--- config.mk ---
export PLATFORM = asap7
export DESIGN_NAME = clk_ce_gen
export DESIGN_NICKNAME = d
export VERILOG_FILES = /design/src/rtl/clk_ce_pkg.sv /design/src/rtl/clk_ce_chan.sv /design/src/rtl/clk_ce_gen.sv
export SDC_FILE = /design/constraint.sdc
export NUM_CORES = 1
export LEC_CHECK = 0
export ABC_AREA = 1
export BUFFER_PORTS_ARGS = -buffer_cell BUFx2_ASAP7_75t_R
export CORE_ASPECT_RATIO = 0.7
export CORE_UTILIZATION = 30
export CORNER = BC
export DETAILED_ROUTE_END_ITERATION = 8
export SYNTH_ARGS = -nofsm -noshare
export SYNTH_HDL_FRONTEND = slang
export SYNTH_SLANG_ARGS = --single-unit
--- constraint.sdc ---
# times in ps, capacitances in fF
create_clock -name clk -period 673 [get_ports clk]
set_input_delay 168.25 -clock clk [delete_from_list [all_inputs] [get_ports clk]]
set_output_delay 168.25 -clock clk [all_outputs]
set_load 5 [all_outputs]
--- src/rtl/clk_ce_pkg.sv ---
// Shared types and constants for the fractional clock-enable generator.
// The supervisor FSM states and the DSP clock ratio constants live here.
package clk_ce_pkg;

    typedef enum logic [1:0] {
        ST_WAIT = 2'd0,
        ST_HOLD = 2'd1,
        ST_RUN  = 2'd2
    } sup_state_t;

    localparam int unsigned ACC_W_DEF      = 20;
    localparam int unsigned LOCK_HOLD_DEF  = 1024;
    localparam int unsigned LOCK_CNT_W_DEF = $clog2(LOCK_HOLD_DEF);

    // The PLL gives 24.46875 MHz instead of the nominal 24.576 MHz.
    localparam int unsigned CLK_ACT_HZ = 24_468_750;
    localparam int unsigned CLK_NOM_HZ = 24_576_000;

    // 24.46875 MHz * 128 / 97875 = 32 kHz exactly
    localparam logic [ACC_W_DEF-1:0] NUM_32K = 20'd128;
    localparam logic [ACC_W_DEF-1:0] DEN_32K = 20'd97875;

    // nominal/actual clock ratio, reduced
    localparam logic [ACC_W_DEF-1:0] NUM_NOM_ACT = 20'd32768;
    localparam logic [ACC_W_DEF-1:0] DEN_NOM_ACT = 20'd32625;

endpackage

--- src/rtl/clk_ce_chan.sv ---
// One fractional clock-enable channel: num/den/acc registers, the
// compare-subtract step and the registered ce output.
module clk_ce_chan
    import clk_ce_pkg::*;
#(
    parameter int unsigned      ACC_W   = ACC_W_DEF,
    parameter logic [ACC_W-1:0] NUM_RST = '0,
    parameter logic [ACC_W-1:0] DEN_RST = '0
) (
    input  logic             clk,
    input  logic             resetn,
    input  logic             run,
    input  logic             clr,
    input  logic             wr,
    input  logic [ACC_W-1:0] wr_num,
    input  logic [ACC_W-1:0] wr_den,
    output logic             ce
);

    logic [ACC_W-1:0] num;
    logic [ACC_W-1:0] den;
    logic [ACC_W-1:0] acc;
    logic [ACC_W-1:0] num_eff;
    logic [ACC_W-1:0] acc_nxt;
    logic [ACC_W:0]   sum;
    logic             hit;

    // num is clipped to den, so an over-range ratio simply fires every cycle
    always_comb begin
        num_eff = (num > den) ? den : num;
        sum     = {1'b0, acc} + {1'b0, num_eff};
        hit     = (den != '0) && (sum >= {1'b0, den});
        acc_nxt = hit ? ACC_W'(sum - {1'b0, den}) : sum[ACC_W-1:0];
    end

    // a config write beats lock-loss clear and accumulation on the same edge
    always_ff @(posedge clk or negedge resetn) begin
        if (!resetn) begin
            num <= NUM_RST;
            den <= DEN_RST;
            acc <= '0;
            ce  <= 1'b0;
        end else if (wr) begin
            num <= wr_num;
            den <= wr_den;
            acc <= '0;
            ce  <= 1'b0;
        end else if (clr) begin
            acc <= '0;
            ce  <= 1'b0;
        end else if (run && (den != '0)) begin
            acc <= acc_nxt;
            ce  <= hit;
        end else begin
            ce  <= 1'b0;
        end
    end

endmodule

--- src/rtl/clk_ce_gen.sv ---
// PLL lock supervisor with debounced reset release, feeding NCH fractional
// clock-enable channels whose rate is exactly clk * num / den.
module clk_ce_gen
    import clk_ce_pkg::*;
#(
    parameter int unsigned              NCH       = 2,
    parameter int unsigned              ACC_W     = ACC_W_DEF,
    parameter int unsigned              LOCK_HOLD = LOCK_HOLD_DEF,
    parameter logic [NCH*ACC_W-1:0]     NUM_INIT  = '0,
    parameter logic [NCH*ACC_W-1:0]     DEN_INIT  = '0
) (
    input  logic             clk,
    input  logic             resetn,
    input  logic             pll_lock,
    input  logic             cfg_we,
    input  logic [2:0]       cfg_ch,
    input  logic [ACC_W-1:0] cfg_num,
    input  logic [ACC_W-1:0] cfg_den,
    output logic             ready,
    output logic             rst_out_n,
    output logic [NCH-1:0]   ce,
    output logic [7:0]       lock_lost
);

    localparam int unsigned LOCK_CNT_W = $clog2(LOCK_HOLD);

    sup_state_t            state;
    sup_state_t            state_nxt;
    logic                  lock_m;
    logic                  lock_s;
    logic [LOCK_CNT_W-1:0] hold_cnt;
    logic                  hold_done;
    logic                  hold_run;
    logic                  run_acc;
    logic                  lost_evt;

    always_ff @(posedge clk or negedge resetn) begin
        if (!resetn) begin
            lock_m <= 1'b0;
            lock_s <= 1'b0;
        end else begin
            lock_m <= pll_lock;
            lock_s <= lock_m;
        end
    end

    assign hold_done = (hold_cnt == LOCK_CNT_W'(LOCK_HOLD - 1));

    always_ff @(posedge clk or negedge resetn) begin
        if (!resetn) begin
            state <= ST_WAIT;
        end else begin
            state <= state_nxt;
        end
    end

    always_comb begin
        state_nxt = state;
        case (state)
            ST_WAIT: if (lock_s) state_nxt = ST_HOLD;
            ST_HOLD: begin
                if (!lock_s) begin
                    state_nxt = ST_WAIT;
                end else if (hold_done) begin
                    state_nxt = ST_RUN;
                end
            end
            ST_RUN:  if (!lock_s) state_nxt = ST_WAIT;
            default: state_nxt = ST_WAIT;
        endcase
    end

    // gating on lock_s makes ce drop on the same edge ready falls
    always_comb begin
        hold_run = 1'b0;
        run_acc  = 1'b0;
        lost_evt = 1'b0;
        case (state)
            ST_HOLD: hold_run = lock_s;
            ST_RUN: begin
                run_acc  = lock_s;
                lost_evt = !lock_s;
            end
            default: ;
        endcase
    end

    always_ff @(posedge clk or negedge resetn) begin
        if (!resetn) begin
            hold_cnt <= '0;
        end else if (hold_run) begin
            hold_cnt <= hold_cnt + 1'b1;
        end else begin
            hold_cnt <= '0;
        end
    end

    always_ff @(posedge clk or negedge resetn) begin
        if (!resetn) begin
            ready     <= 1'b0;
            rst_out_n <= 1'b0;
            lock_lost <= '0;
        end else begin
            ready     <= (state_nxt == ST_RUN);
            rst_out_n <= (state_nxt == ST_RUN);
            if (lost_evt && (lock_lost != 8'hFF)) begin
                lock_lost <= lock_lost + 8'd1;
            end
        end
    end

    for (genvar i = 0; i < NCH; i++) begin : g_ch
        logic wr_sel;

        assign wr_sel = cfg_we && (cfg_ch == 3'(i));

        clk_ce_chan #(
            .ACC_W   (ACC_W),
            .NUM_RST (NUM_INIT[i*ACC_W +: ACC_W]),
            .DEN_RST (DEN_INIT[i*ACC_W +: ACC_W])
        ) u_chan (
            .clk    (clk),
            .resetn (resetn),
            .run    (run_acc),
            .clr    (lost_evt),
            .wr     (wr_sel),
            .wr_num (cfg_num),
            .wr_den (cfg_den),
            .ce     (ce[i])
        );
    end

endmodule

==> results of run 1 <==
## area by class of cell
class	instances	area share [%]
clock buffer	18	1.919
clock inverter	14	1.286
inverter	350	5.522
multi-input combinational	1739	64.49
sequential	144	19.11
tap	228	2.327
tie	144	2.205
timing repair buffer	108	3.139
## sequential cells by signal, indices dropped and copies added (netlist names)
name and flops:
g_ch.u_chan.ce 2, g_ch.u_chan.num 40, hold_cnt 10, lock_lost 8, lock_m 1, g_ch.u_chan.den 40, g_ch.u_chan.acc 40, rst_out_n 1
state 1, lock_s 1
## synthesized netlist by cell type (all sizes together)
master	n
NAND3	51
INV	350
TIEHI	1
OR4	1
MAJ	7
XOR2	71
AND5	3
FA	7
OR3	1
NOR3	15
AO21	126
OA211	1
OAI22	1
OAI21	267
OA21	21
OR2	4
DFFASRHQN	144
AND2	31
NAND2	412
OR5	1
AOI22	6
AO31	1
AND3	70
BUF	98
AND4	8
AOI21	235
NOR2	375
XNOR2	24
## cell families after synthesis
logic type | share of synthesized area (%)
xor+xnor | 5.830
simple gates | 35.25
buf+inv | 9.815
compound gates | 27.60
fa+ha+maj | 0.8863
flops | 20.61
other cells | 0.01651
## stage by stage
stage	util, %	hold slack (ps)
after floorplan	-	30.83
after global placement	31.72	30.98
after detailed placement	31.72	31.54
after CTS	32.77	31.59
after global routing	32.77	33.03
final	32.77	31.52
## layer usage
| layer | vias up | part of all wire (%) | track usage [%] |
|---|---|---|---|
| M6 | 0 | 0 | 0 |
| M4 | 63 | 13 | 2.940 |
| M1 | 7564 | - | - |
| M3 | 1103 | 40 | 11.99 |
| M5 | 0 | 0.59 | 0.5506 |
| M7 | - | 0 | 0 |
| M2 | 11136 | 47 | 22.10 |
## worst register-to-register path, delay by kind of cell, from the launching register on
kind	cells	stage delay, ps
and+or+nand+nor	15	252
AOI/OAI and AO/OA	8	145
buffers and inverters	7	129
DFF	1	57
xor gates and xnor gates	1	36
## final timing paths
check / depth (start not counted) / to / slack [ps]
worst min register to register: 1 / lock_s / 32
max in group asynchronous: 2 / hold_cnt[5] / 406
worst max-delay path: 31 / g_ch[1].u_chan.acc[18] / 38
worst min-delay path: 1 / lock_s / 32
worst max register to register: 31 / g_ch[1].u_chan.acc[18] / 38
min in group asynchronous: 1 / g_ch[1].u_chan.acc[4] / 122
## power by group
group | switching, uW | internal, uW | total, uW
Combinational | 1460 | 814 | 2280
Sequential | 69.3 | 278 | 347
Clock | 188 | 254 | 442
==> results by group, run 1 <==
Timing
  • Final hold vios: 0
  • Tightest Pin Transition: 287.9 ps
  • Final WS setup: 37.70 ps
  • Fmax: 1574 MHz
  • Slew Viols, Final: 0
  • Final setup viols: 0
  • Max-slew headroom: 10.04%
  • Clk_skew: 10.95 ps
  • Final min period: 635.3 ps
  • RSZ-0062 raised after global routing: no
  • Post-route clock period utilization: 94.40%
  • Total Negative Setup Slacks: 0 ps

Routing
  • Via Count: 19866
  • WL final: 6395 um
  • M4 WL: 812 um
  • Vias per std cell: 7.237
  • Antenna-violating nets left: 0
  • Drt wl/cell: 2.330 um
  • Wire length on M2: 3013 um
  • DRT Pass-1 Iters: 4
  • Initial DRC Count: 316
  • # DRC: 0
  • M3 Wirelength: 2529 um

Setup path
  • Worst Path Class, Setup: reg -> reg
  • Crit. End Element: register
  • CP startpoint: g_ch[1].u_chan.den[17]
  • Critical Path AT: 683 ps
  • CP required: 721 ps
  • Critical path's largest stage delay: 57 ps
  • RR Startpoint: g_ch[1].u_chan.den[17]
  • Crit path max-delay family: simple AND/OR/NAND/NOR gates
  • Crit-path max FO: 13
  • Buffers & Inverters on Critical Path: 7
  • CP max stage cell: DFFASRHQNx1
  • Crit start category: register
  • Crit path top cell by count: NAND2x1

Logic synthesis
  • Distinct cells, synth: 41
  • Mapped Area: 264.9 sq um
  • Mean Syn Cell Area: 0.1136 sq um
  • Sequential area share after synthesis: 20.61%
  • Top post-synthesis cells by area: DFFASRHQNx1 21%, NAND2x1 13%, OAI21x1 12%, NOR2x1 11%, AOI21x1 10%
  • Synth Register Bits: 144
  • Synth area leader: DFFASRHQNx1
  • Synth warnings: 1
  • Synth top area share: 20.61%
  • Synth Instances: 2332

Final layout
  • Layout net count: 2558
  • Storage element area: 54.59 sq um
  • Area delta synth->final: 7.861%
  • Commonest non-fill, non-tap cell in the layout: NAND2x1
  • Number of diodes: 0
  • Post-route cell area: 285.7 sq um
  • Commonest non-fill, non-tap cells in the layout: 393 x NAND2x1, 339 x NOR2x1, 328 x INVx1
  • Fillers: 4250
  • Share of cells above drive strength 1: 14.46%
  • Final std cells w/o fill: 2745
  • Area of the multi-input gates: 184.2 sq um

Power and ir drop
  • Pwr per Cell Area: 10730 nW/um^2
  • Pleak: 0.1631 uW
  • Power consumption: 3064 uW
  • VDD IR max: 3.214 mV

Floorplanning
  • Die height: 26.86 um
  • Die Wd: 37.51 um
  • Full die area: 1008 sq um
  • Initial core utilization: 30.38%
  • Io pins: 59
  • Core area: 871.7 sq um
  • Rows: 91

Placement
  • HPWL Detailed: 5341 um
  • Port bufs: 58
  • Placed Instances: 2713
  • Placed Area: 276.5 sq um
  • Post-place setup slack: 49.51 ps
  • GPL Wtd Cong: 0.6036

Clocking
  • CTS tree: built
  • CTS H-tree depth: 4
  • Clk buf depth: 2
  • Clock Pin Slew Worst Setup and Hold Paths: 12 ps
  • Post-cts resize count: 0
  • Setup Fix Bufs, Post-CTS: 0
  • Clock sink count: 144
  • Worst-Skew Late Latency: 66 ps
  • Root buffer cell: BUFx8
  • Post-cts hold buffer count: 0
  • CTS Buf Count: 17

GRT
  • First-pass GRT wire length: 9671 um
  • Largest net degree at the start of global routing: 58
  • GRT Overall Usage: 7.595%
  • Vias in the first global route: 16868
  • Gr ovfl total: 0

Job
  • Max-cap violations: 0

Status
  • Run status: complete, no violations

Hold path
  • Worst Hold Class: reg -> reg
  • Hold_sp: lock_m
(Power assumes the default switching activity.)
==> run 2: changes to the inputs <==
SYNTH_HIERARCHICAL = 1   (was default)
SYNTH_MINIMUM_KEEP_SIZE = 0   (was default)
==> results by group, run 2 <==
Clocking
  • CTS tree: built
  • Clk buf depth: 2 (unchanged)
  • Setup Fix Bufs, Post-CTS: 0 (unchanged)
  • Worst-Skew Late Latency: 67 ps (about the same)
  • CTS H-tree depth: 4 (unchanged)
  • Post-cts hold buffer count: 0 (unchanged)
  • Clock Pin Slew Worst Setup and Hold Paths: 12 ps (about the same)
  • Post-cts resize count: 0 (unchanged)
  • CTS Buf Count: 17 (unchanged)
  • Root buffer cell: BUFx8
  • Clock sink count: 144 (unchanged)

Routing
  • M4 WL: 668 um (-18%)
  • Vias per std cell: 7.011 (-3.1%)
  • M3 Wirelength: 2529 um (unchanged)
  • Initial DRC Count: 334 (+5.7%)
  • # DRC: 0 (unchanged)
  • Drt wl/cell: 2.270 um (-2.6%)
  • WL final: 6379 um (-0.25%)
  • DRT Pass-1 Iters: 4 (unchanged)
  • Via Count: 19701 (-0.83%)
  • Antenna-violating nets left: 0 (unchanged)
  • Wire length on M2: 3124 um (+3.7%)

GRT
  • Largest net degree at the start of global routing: 81 (+40%)
  • First-pass GRT wire length: 9756 um (+0.88%)
  • GRT Overall Usage: 7.537% (-0.059 points)
  • Gr ovfl total: 0 (unchanged)
  • Vias in the first global route: 17042 (+1.0%)

Hold path
  • Hold_sp: lock_m
  • Hold path cells: 1 (unchanged)
  • Worst Hold Class: reg -> reg
  • Hold EP: lock_s

Floorplanning
  • Rows: 93 (+2.2%)
  • Core area: 905.8 sq um (+3.9%)
  • Io pins: 59 (unchanged)
  • Full die area: 1042 sq um (+3.4%)
  • Die height: 27.31 um (+1.7%)
  • Die Wd: 38.15 um (+1.7%)
  • Initial core utilization: 30.30% (-0.084 points)

Logic synthesis
  • Distinct cells, synth: 41 (unchanged)
  • Most frequent cells after synthesis: 413 x NOR2x1, 390 x NAND2x1, 340 x INVx1
  • Mean Syn Cell Area: 0.1145 sq um (+0.77%)
  • Synth Register Bits: 144 (unchanged)
  • Sequential area share after synthesis: 19.89% (-0.72 points)
  • Synth Instances: 2398 (+2.8%)
  • Most common cell in the netlist: NOR2x1
  • Synth area leader: DFFASRHQNx1
  • Synth warnings: 34 (+33)
  • Top post-synthesis cells by area: DFFASRHQNx1 20%, NOR2x1 13%, NAND2x1 12%, OAI21x1 12%, AOI21x1 9.9%
  • Synth top area share: 19.89% (-0.72 points)
  • Mapped Area: 274.5 sq um (+3.6%)
  • Main flop type after synthesis: DFFASRHQNx1
  • Fraction of registers with async set/reset: 100.0% (unchanged)

Placement
  • Placed Instances: 2778 (+2.4%)
  • GPL Wtd Cong: 0.5964 (-1.2%)
  • HPWL Detailed: 5316 um (-0.47%)
  • Port bufs: 58 (unchanged)

Setup path
  • Critical Path AT: 687 ps (+3 ps)
  • Crit path top cell by count: OAI21x1
  • Worst Path Class, Setup: reg -> reg
  • R2r endpoint: g_ch[1].u_chan/acc[1]
  • Crit. End Element: register
  • Flop2flop setup slack: 34 ps (-4 ps)
  • CP required: 721 ps (about the same)
  • FF-to-FF path depth: 27 (-13%)
  • Crit-path max FO: 19 (+6)
  • CP max stage cell: DFFASRHQNx1
  • Critical path's largest stage delay: 66 ps (+10 ps)
  • Crit start category: register
  • RR Startpoint: g_ch[1].u_chan/num[19]

Timing
  • Post-route clock period utilization: 94.92% (+0.52 points)
  • Tightest Pin Transition: 239.5 ps (-48.34 ps)
  • Fmax: 1565 MHz (-0.55%)
  • Final setup viols: 0 (unchanged)
  • Slew Viols, Final: 0 (unchanged)
  • Final hold vios: 0 (unchanged)
  • RSZ-0062 raised after global routing: no
  • Max-slew headroom: 25.14% (+15 points)
  • Total Negative Setup Slacks: 0 ps (unchanged)
  • Final min period: 638.8 ps (+3.500 ps)
  • Clk_skew: 11.55 ps (+0.6092 ps)

Final layout
  • Layout net count: 2619 (+2.4%)
  • Fillers: 4295 (+1.1%)
  • Top flop regs: g_ch.u_chan/acc: 40 flops, g_ch.u_chan/den: 40 flops, g_ch.u_chan/num: 40 flops
  • Number of diodes: 0 (unchanged)
  • Area of the multi-input gates: 190.4 sq um (+3.3%)
  • Commonest non-fill, non-tap cells in the layout: 413 x NOR2x1, 390 x NAND2x1, 340 x INVx1
  • Final std cells w/o fill: 2810 (+2.4%)
  • Area delta synth->final: 6.954%
  • Share of cells above drive strength 1: 16.10% (+1.6 points)
  • Storage element area: 54.59 sq um (unchanged)
  • Commonest non-fill, non-tap cell in the layout: NOR2x1

Status
  • Run status: complete, no violations

Power and ir drop
  • VDD IR max: 3.023 mV (-5.9%)
  • Pwr per Cell Area: 10570 nW/um^2 (-1.5%)
  • Pleak: 0.1680 uW (+3.0%)

Job
  • Max-cap violations: 0 (unchanged)
-- run 2: cell count changes in the layout (fill, tap and decap cells not counted), sizes merged, moves of 9 or more --
cell,before,now
AND3,70,14
BUF,126,136
AO21,126,98
INV,354,374
XOR2,71,92
NAND2,412,421
NOR2,375,443
-- run 2: per-stage QoR --
step / instance area, sq um / power (uW) / utilization (%) / hold WS (ps) / worst slack [ps]
2_1_floorplan: 280.6 / 2498 / - / 30.83 / 94.13
3_3_place_gp: 284.8 / 2650 / 31.44 / 32.09 / 57.39
3_5_place_dp: 284.8 / 2651 / 31.44 / 32.10 / 54.43
4_1_cts: 293.5 / 3104 / 32.41 / 27.05 / 49.11
5_1_grt: 293.5 / 3228 / 32.41 / 28.38 / 10.80
6_report: 293.5 / 3101 / 32.41 / 27.97 / 34.20
-- run 2: area by class of cell --
type	instances	area share, %
Timing Repair Buffer	118	3.373
Inverter	368	5.722
Tie cell	144	2.146
Multi-Input combinational cell	1771	64.87
Clock buffer	18	1.868
Tap cell	233	2.315
Clock inverter	14	1.113
Sequential cell	144	18.60
-- run 2: layer usage --
metal | GRT usage [%] | up-vias | part of all wire (%)
M1 | - | 7635 | -
M6 | 0 | 0 | 0.078
M5 | 0.8084 | 4 | 0.80
M7 | 0 | - | 0
M2 | 22.02 | 11018 | 49
M4 | 2.375 | 59 | 10
M3 | 12.00 | 985 | 40
-- run 2: cells by family after synthesis --
kind of cell               count (synthesis)  synth area share, %
adders and majority gates                 14               0.8819
AOI/OAI and AO/OA                        628                25.57
DFF                                      144                19.89
buffers and inverters                    480                10.69
xor gates and xnor gates                 124                7.352
other                                      3              0.04781
and+or+nand+nor                         1005                35.56
-- run 2: report_power, final --
part | internal [uW] | switching (uW)
registers | 284 | 85.7
logic | 843 | 1440
clock network | 254 | 194
-- run 2: how the worst max path moves through the flow --
stage / start / end / slack [ps] / cells past startpoint
6_report: g_ch[1].u_chan/num[19] / g_ch[1].u_chan/acc[1] / 34 / 27
5_1_grt: g_ch[1].u_chan/num[19] / g_ch[1].u_chan/acc[9] / 11 / 28
4_1_cts: g_ch[1].u_chan/den[3] / g_ch[1].u_chan/acc[9] / 49 / 29
3_5_place_dp: g_ch[1].u_chan/den[9] / g_ch[1].u_chan/acc[1] / 54 / 28
3_3_place_gp: g_ch[1].u_chan/den[9] / g_ch[1].u_chan/acc[1] / 57 / 28
2_1_floorplan: g_ch[0].u_chan/num[9] / g_ch[0].u_chan/acc[14] / 94 / 31
-- run 2: worst max-delay path, delay by kind of cell (launching register included) --
family,cells,cell delay [ps]
xor gates and xnor gates,1,29
DFF,1,66
AOI/OAI and AO/OA,7,111
adders and majority gates,4,127
and+or+nand+nor,10,150
buffers and inverters,5,103
==> run 3: changes to the inputs <==
clock period = 670 ps   (was 673 ps; I/O delays follow)
==> results by group, run 3 (synthesis gave the netlist of run 2 again) <==
Final layout
  • Fillers: 4314 (+0.44%)
  • Share of cells above drive strength 1: 15.94% (-0.16 points)
  • Final std cells w/o fill: 2805 (-0.18%)
  • Top flop regs: g_ch.u_chan/acc: 40 flops, g_ch.u_chan/den: 40 flops, g_ch.u_chan/num: 40 flops
  • Layout net count: 2614 (-0.19%)
  • Storage element area: 54.59 sq um (unchanged)
  • Commonest non-fill, non-tap cell in the layout: NOR2x1
  • Final core utilization: 32.37% (-0.039 points)
  • Area of the multi-input gates: 190.4 sq um (unchanged)
  • Area delta synth->final: 6.826%
  • Number of diodes: 0 (unchanged)
  • Commonest non-fill, non-tap cells in the layout: 413 x NOR2x1, 390 x NAND2x1, 340 x INVx1

Hold path
  • Worst Hold Class: reg -> reg

Floorplanning
  • Initial core utilization: 30.30% (unchanged)
  • Rows: 93 (unchanged)
  • Full die area: 1042 sq um (unchanged)
  • Die Wd: 38.15 um (unchanged)
  • Core area: 905.8 sq um (unchanged)
  • Io pins: 59 (unchanged)
  • Die height: 27.31 um (unchanged)

Timing
  • RSZ-0062 raised after global routing: no
  • Final hold vios: 0 (unchanged)
  • Tightest Pin Transition: 236.5 ps (-3.002 ps)
  • Slew Viols, Final: 0 (unchanged)
  • Final min period: 632.2 ps (-6.637 ps)
  • Final WS setup: 37.83 ps (+3.638 ps)
  • Clk_skew: 10.89 ps (-0.6641 ps)
  • Total Negative Setup Slacks: 0 ps (unchanged)
  • Final setup viols: 0 (unchanged)
  • Max-slew headroom: 26.08% (+0.94 points)
  • Fmax: 1582 MHz (+1.1%)
  • Post-route clock period utilization: 94.35% (-0.57 points)

Setup path
  • Critical path's largest stage delay: 66 ps (about the same)
  • Worst Path Class, Setup: reg -> reg
  • Crit start category: register
  • CP required: 717 ps (-4 ps)
  • Crit. End Element: register
  • Crit-path max FO: 19 (unchanged)
  • CP max stage cell: DFFASRHQNx1
  • Crit path top cell by count: NAND2x1
  • Critical Path AT: 679 ps (-8 ps)

Routing
  • Drt wl/cell: 2.247 um (-1.0%)
  • Vias per std cell: 7.018 (+0.10%)
  • Initial DRC Count: 281 (-16%)
  • WL final: 6304 um (-1.2%)
  • Antenna-violating nets left: 0 (unchanged)
  • # DRC: 0 (unchanged)
  • DRT Pass-1 Iters: 4 (unchanged)
  • Via Count: 19686 (-0.076%)

Placement
  • Placed Instances: 2773 (-0.18%)
  • GPL Wtd Cong: 0.5983 (+0.32%)
  • Port bufs: 58 (unchanged)
  • Post-place setup slack: 53.01 ps (-1.422 ps)
  • HPWL Detailed: 5224 um (-1.7%)

Power and ir drop
  • VDD IR max: 2.753 mV (-8.9%)
  • Power consumption: 3108 uW (+0.20%)
  • Pwr per Cell Area: 10600 nW/um^2 (+0.32%)
  • Pleak: 0.1678 uW (-0.11%)

Status
  • Run status: complete, no violations

GRT
  • GRT Overall Usage: 7.448% (-0.089 points)
  • Largest net degree at the start of global routing: 72 (-11%)
  • Vias in the first global route: 17068 (+0.15%)
  • First-pass GRT wire length: 9633 um (-1.3%)
  • Gr ovfl total: 0 (unchanged)

Clocking
  • CTS Buf Count: 17 (unchanged)
  • Clock sink count: 144 (unchanged)
  • Worst-Skew Late Latency: 67 ps (about the same)
  • Post-cts resize count: 0 (unchanged)
  • Root buffer cell: BUFx8
  • Post-cts hold buffer count: 0 (unchanged)
  • Setup Fix Bufs, Post-CTS: 0 (unchanged)
  • Clk buf depth: 2 (unchanged)
  • CTS H-tree depth: 4 (unchanged)
  • Clock Pin Slew Worst Setup and Hold Paths: 14 ps (+2 ps)
  • CTS tree: built

Job
  • Max-cap violations: 0 (unchanged)
run 3: changes by cell type in the layout (fill, tap and decap cells not counted):
| cell | delta |
|---|---|
| BUFx12 | +1 |
| BUFx6f | -1 |
| INVx4 | +1 |
| INVx5 | -1 |
| BUFx3 | -4 |
| INVx3 | -1 |
| CKINVDCx6p67 | -1 |
| CKINVDCx10 | +1 |
run 3: layout make-up:
class | instances | share of cell area (%)
timing repair buffer | 113 | 3.208
inverter | 368 | 5.729
sequential | 144 | 18.62
clock inverter | 13 | 1.084
tie | 144 | 2.148
tap | 233 | 2.317
multi-input combinational | 1771 | 64.95
clock buffer | 19 | 1.949
run 3: worst max-delay path, delay by kind of cell, from the launching register on:
kind	cells	cell delay, ps
AO/OA/AOI/OAI	4	78
XOR/XNOR	1	28
buffers and inverters	8	136
flip-flops	1	66
AND/OR/NAND/NOR	18	278
run 3: power breakdown:
part / switching, uW / total [uW] / internal, uW
registers: 82.3 / 367 / 285
logic: 1440 / 2280 / 840
clock network: 192 / 456 / 265
run 3: metal layers:
metal	routed length, um	track usage [%]	vias up
M1	-	-	7623
M2	3043	21.54	11076
M3	2498	11.78	940
M4	714	2.658	47
M5	47	0.8162	0
M6	0	0	0
M7	0	0	-
run 3: stage by stage:
step                instance area (sq um)  hold WS (ps)
floorplan                           280.6         30.83
global placement                    284.3         32.12
detailed placement                  284.3         31.96
CTS                                 293.2         32.30
global route                        293.2         34.25
finish                              293.2         31.68
run 3: final timing paths:
check	from	depth (start not counted)	to	slack (ps)
setup / recovery	g_ch[1].u_chan/num[19]	31	g_ch[1].u_chan/acc[1]	38
hold reg to reg	lock_m	1	lock_s	32
hold / removal	lock_m	1	lock_s	32
min in group asynchronous	resetn	1	hold_cnt[2]	111
max in group asynchronous	resetn	2	g_ch[0].u_chan/ce	432
setup reg to reg	g_ch[1].u_chan/num[19]	31	g_ch[1].u_chan/acc[1]	38
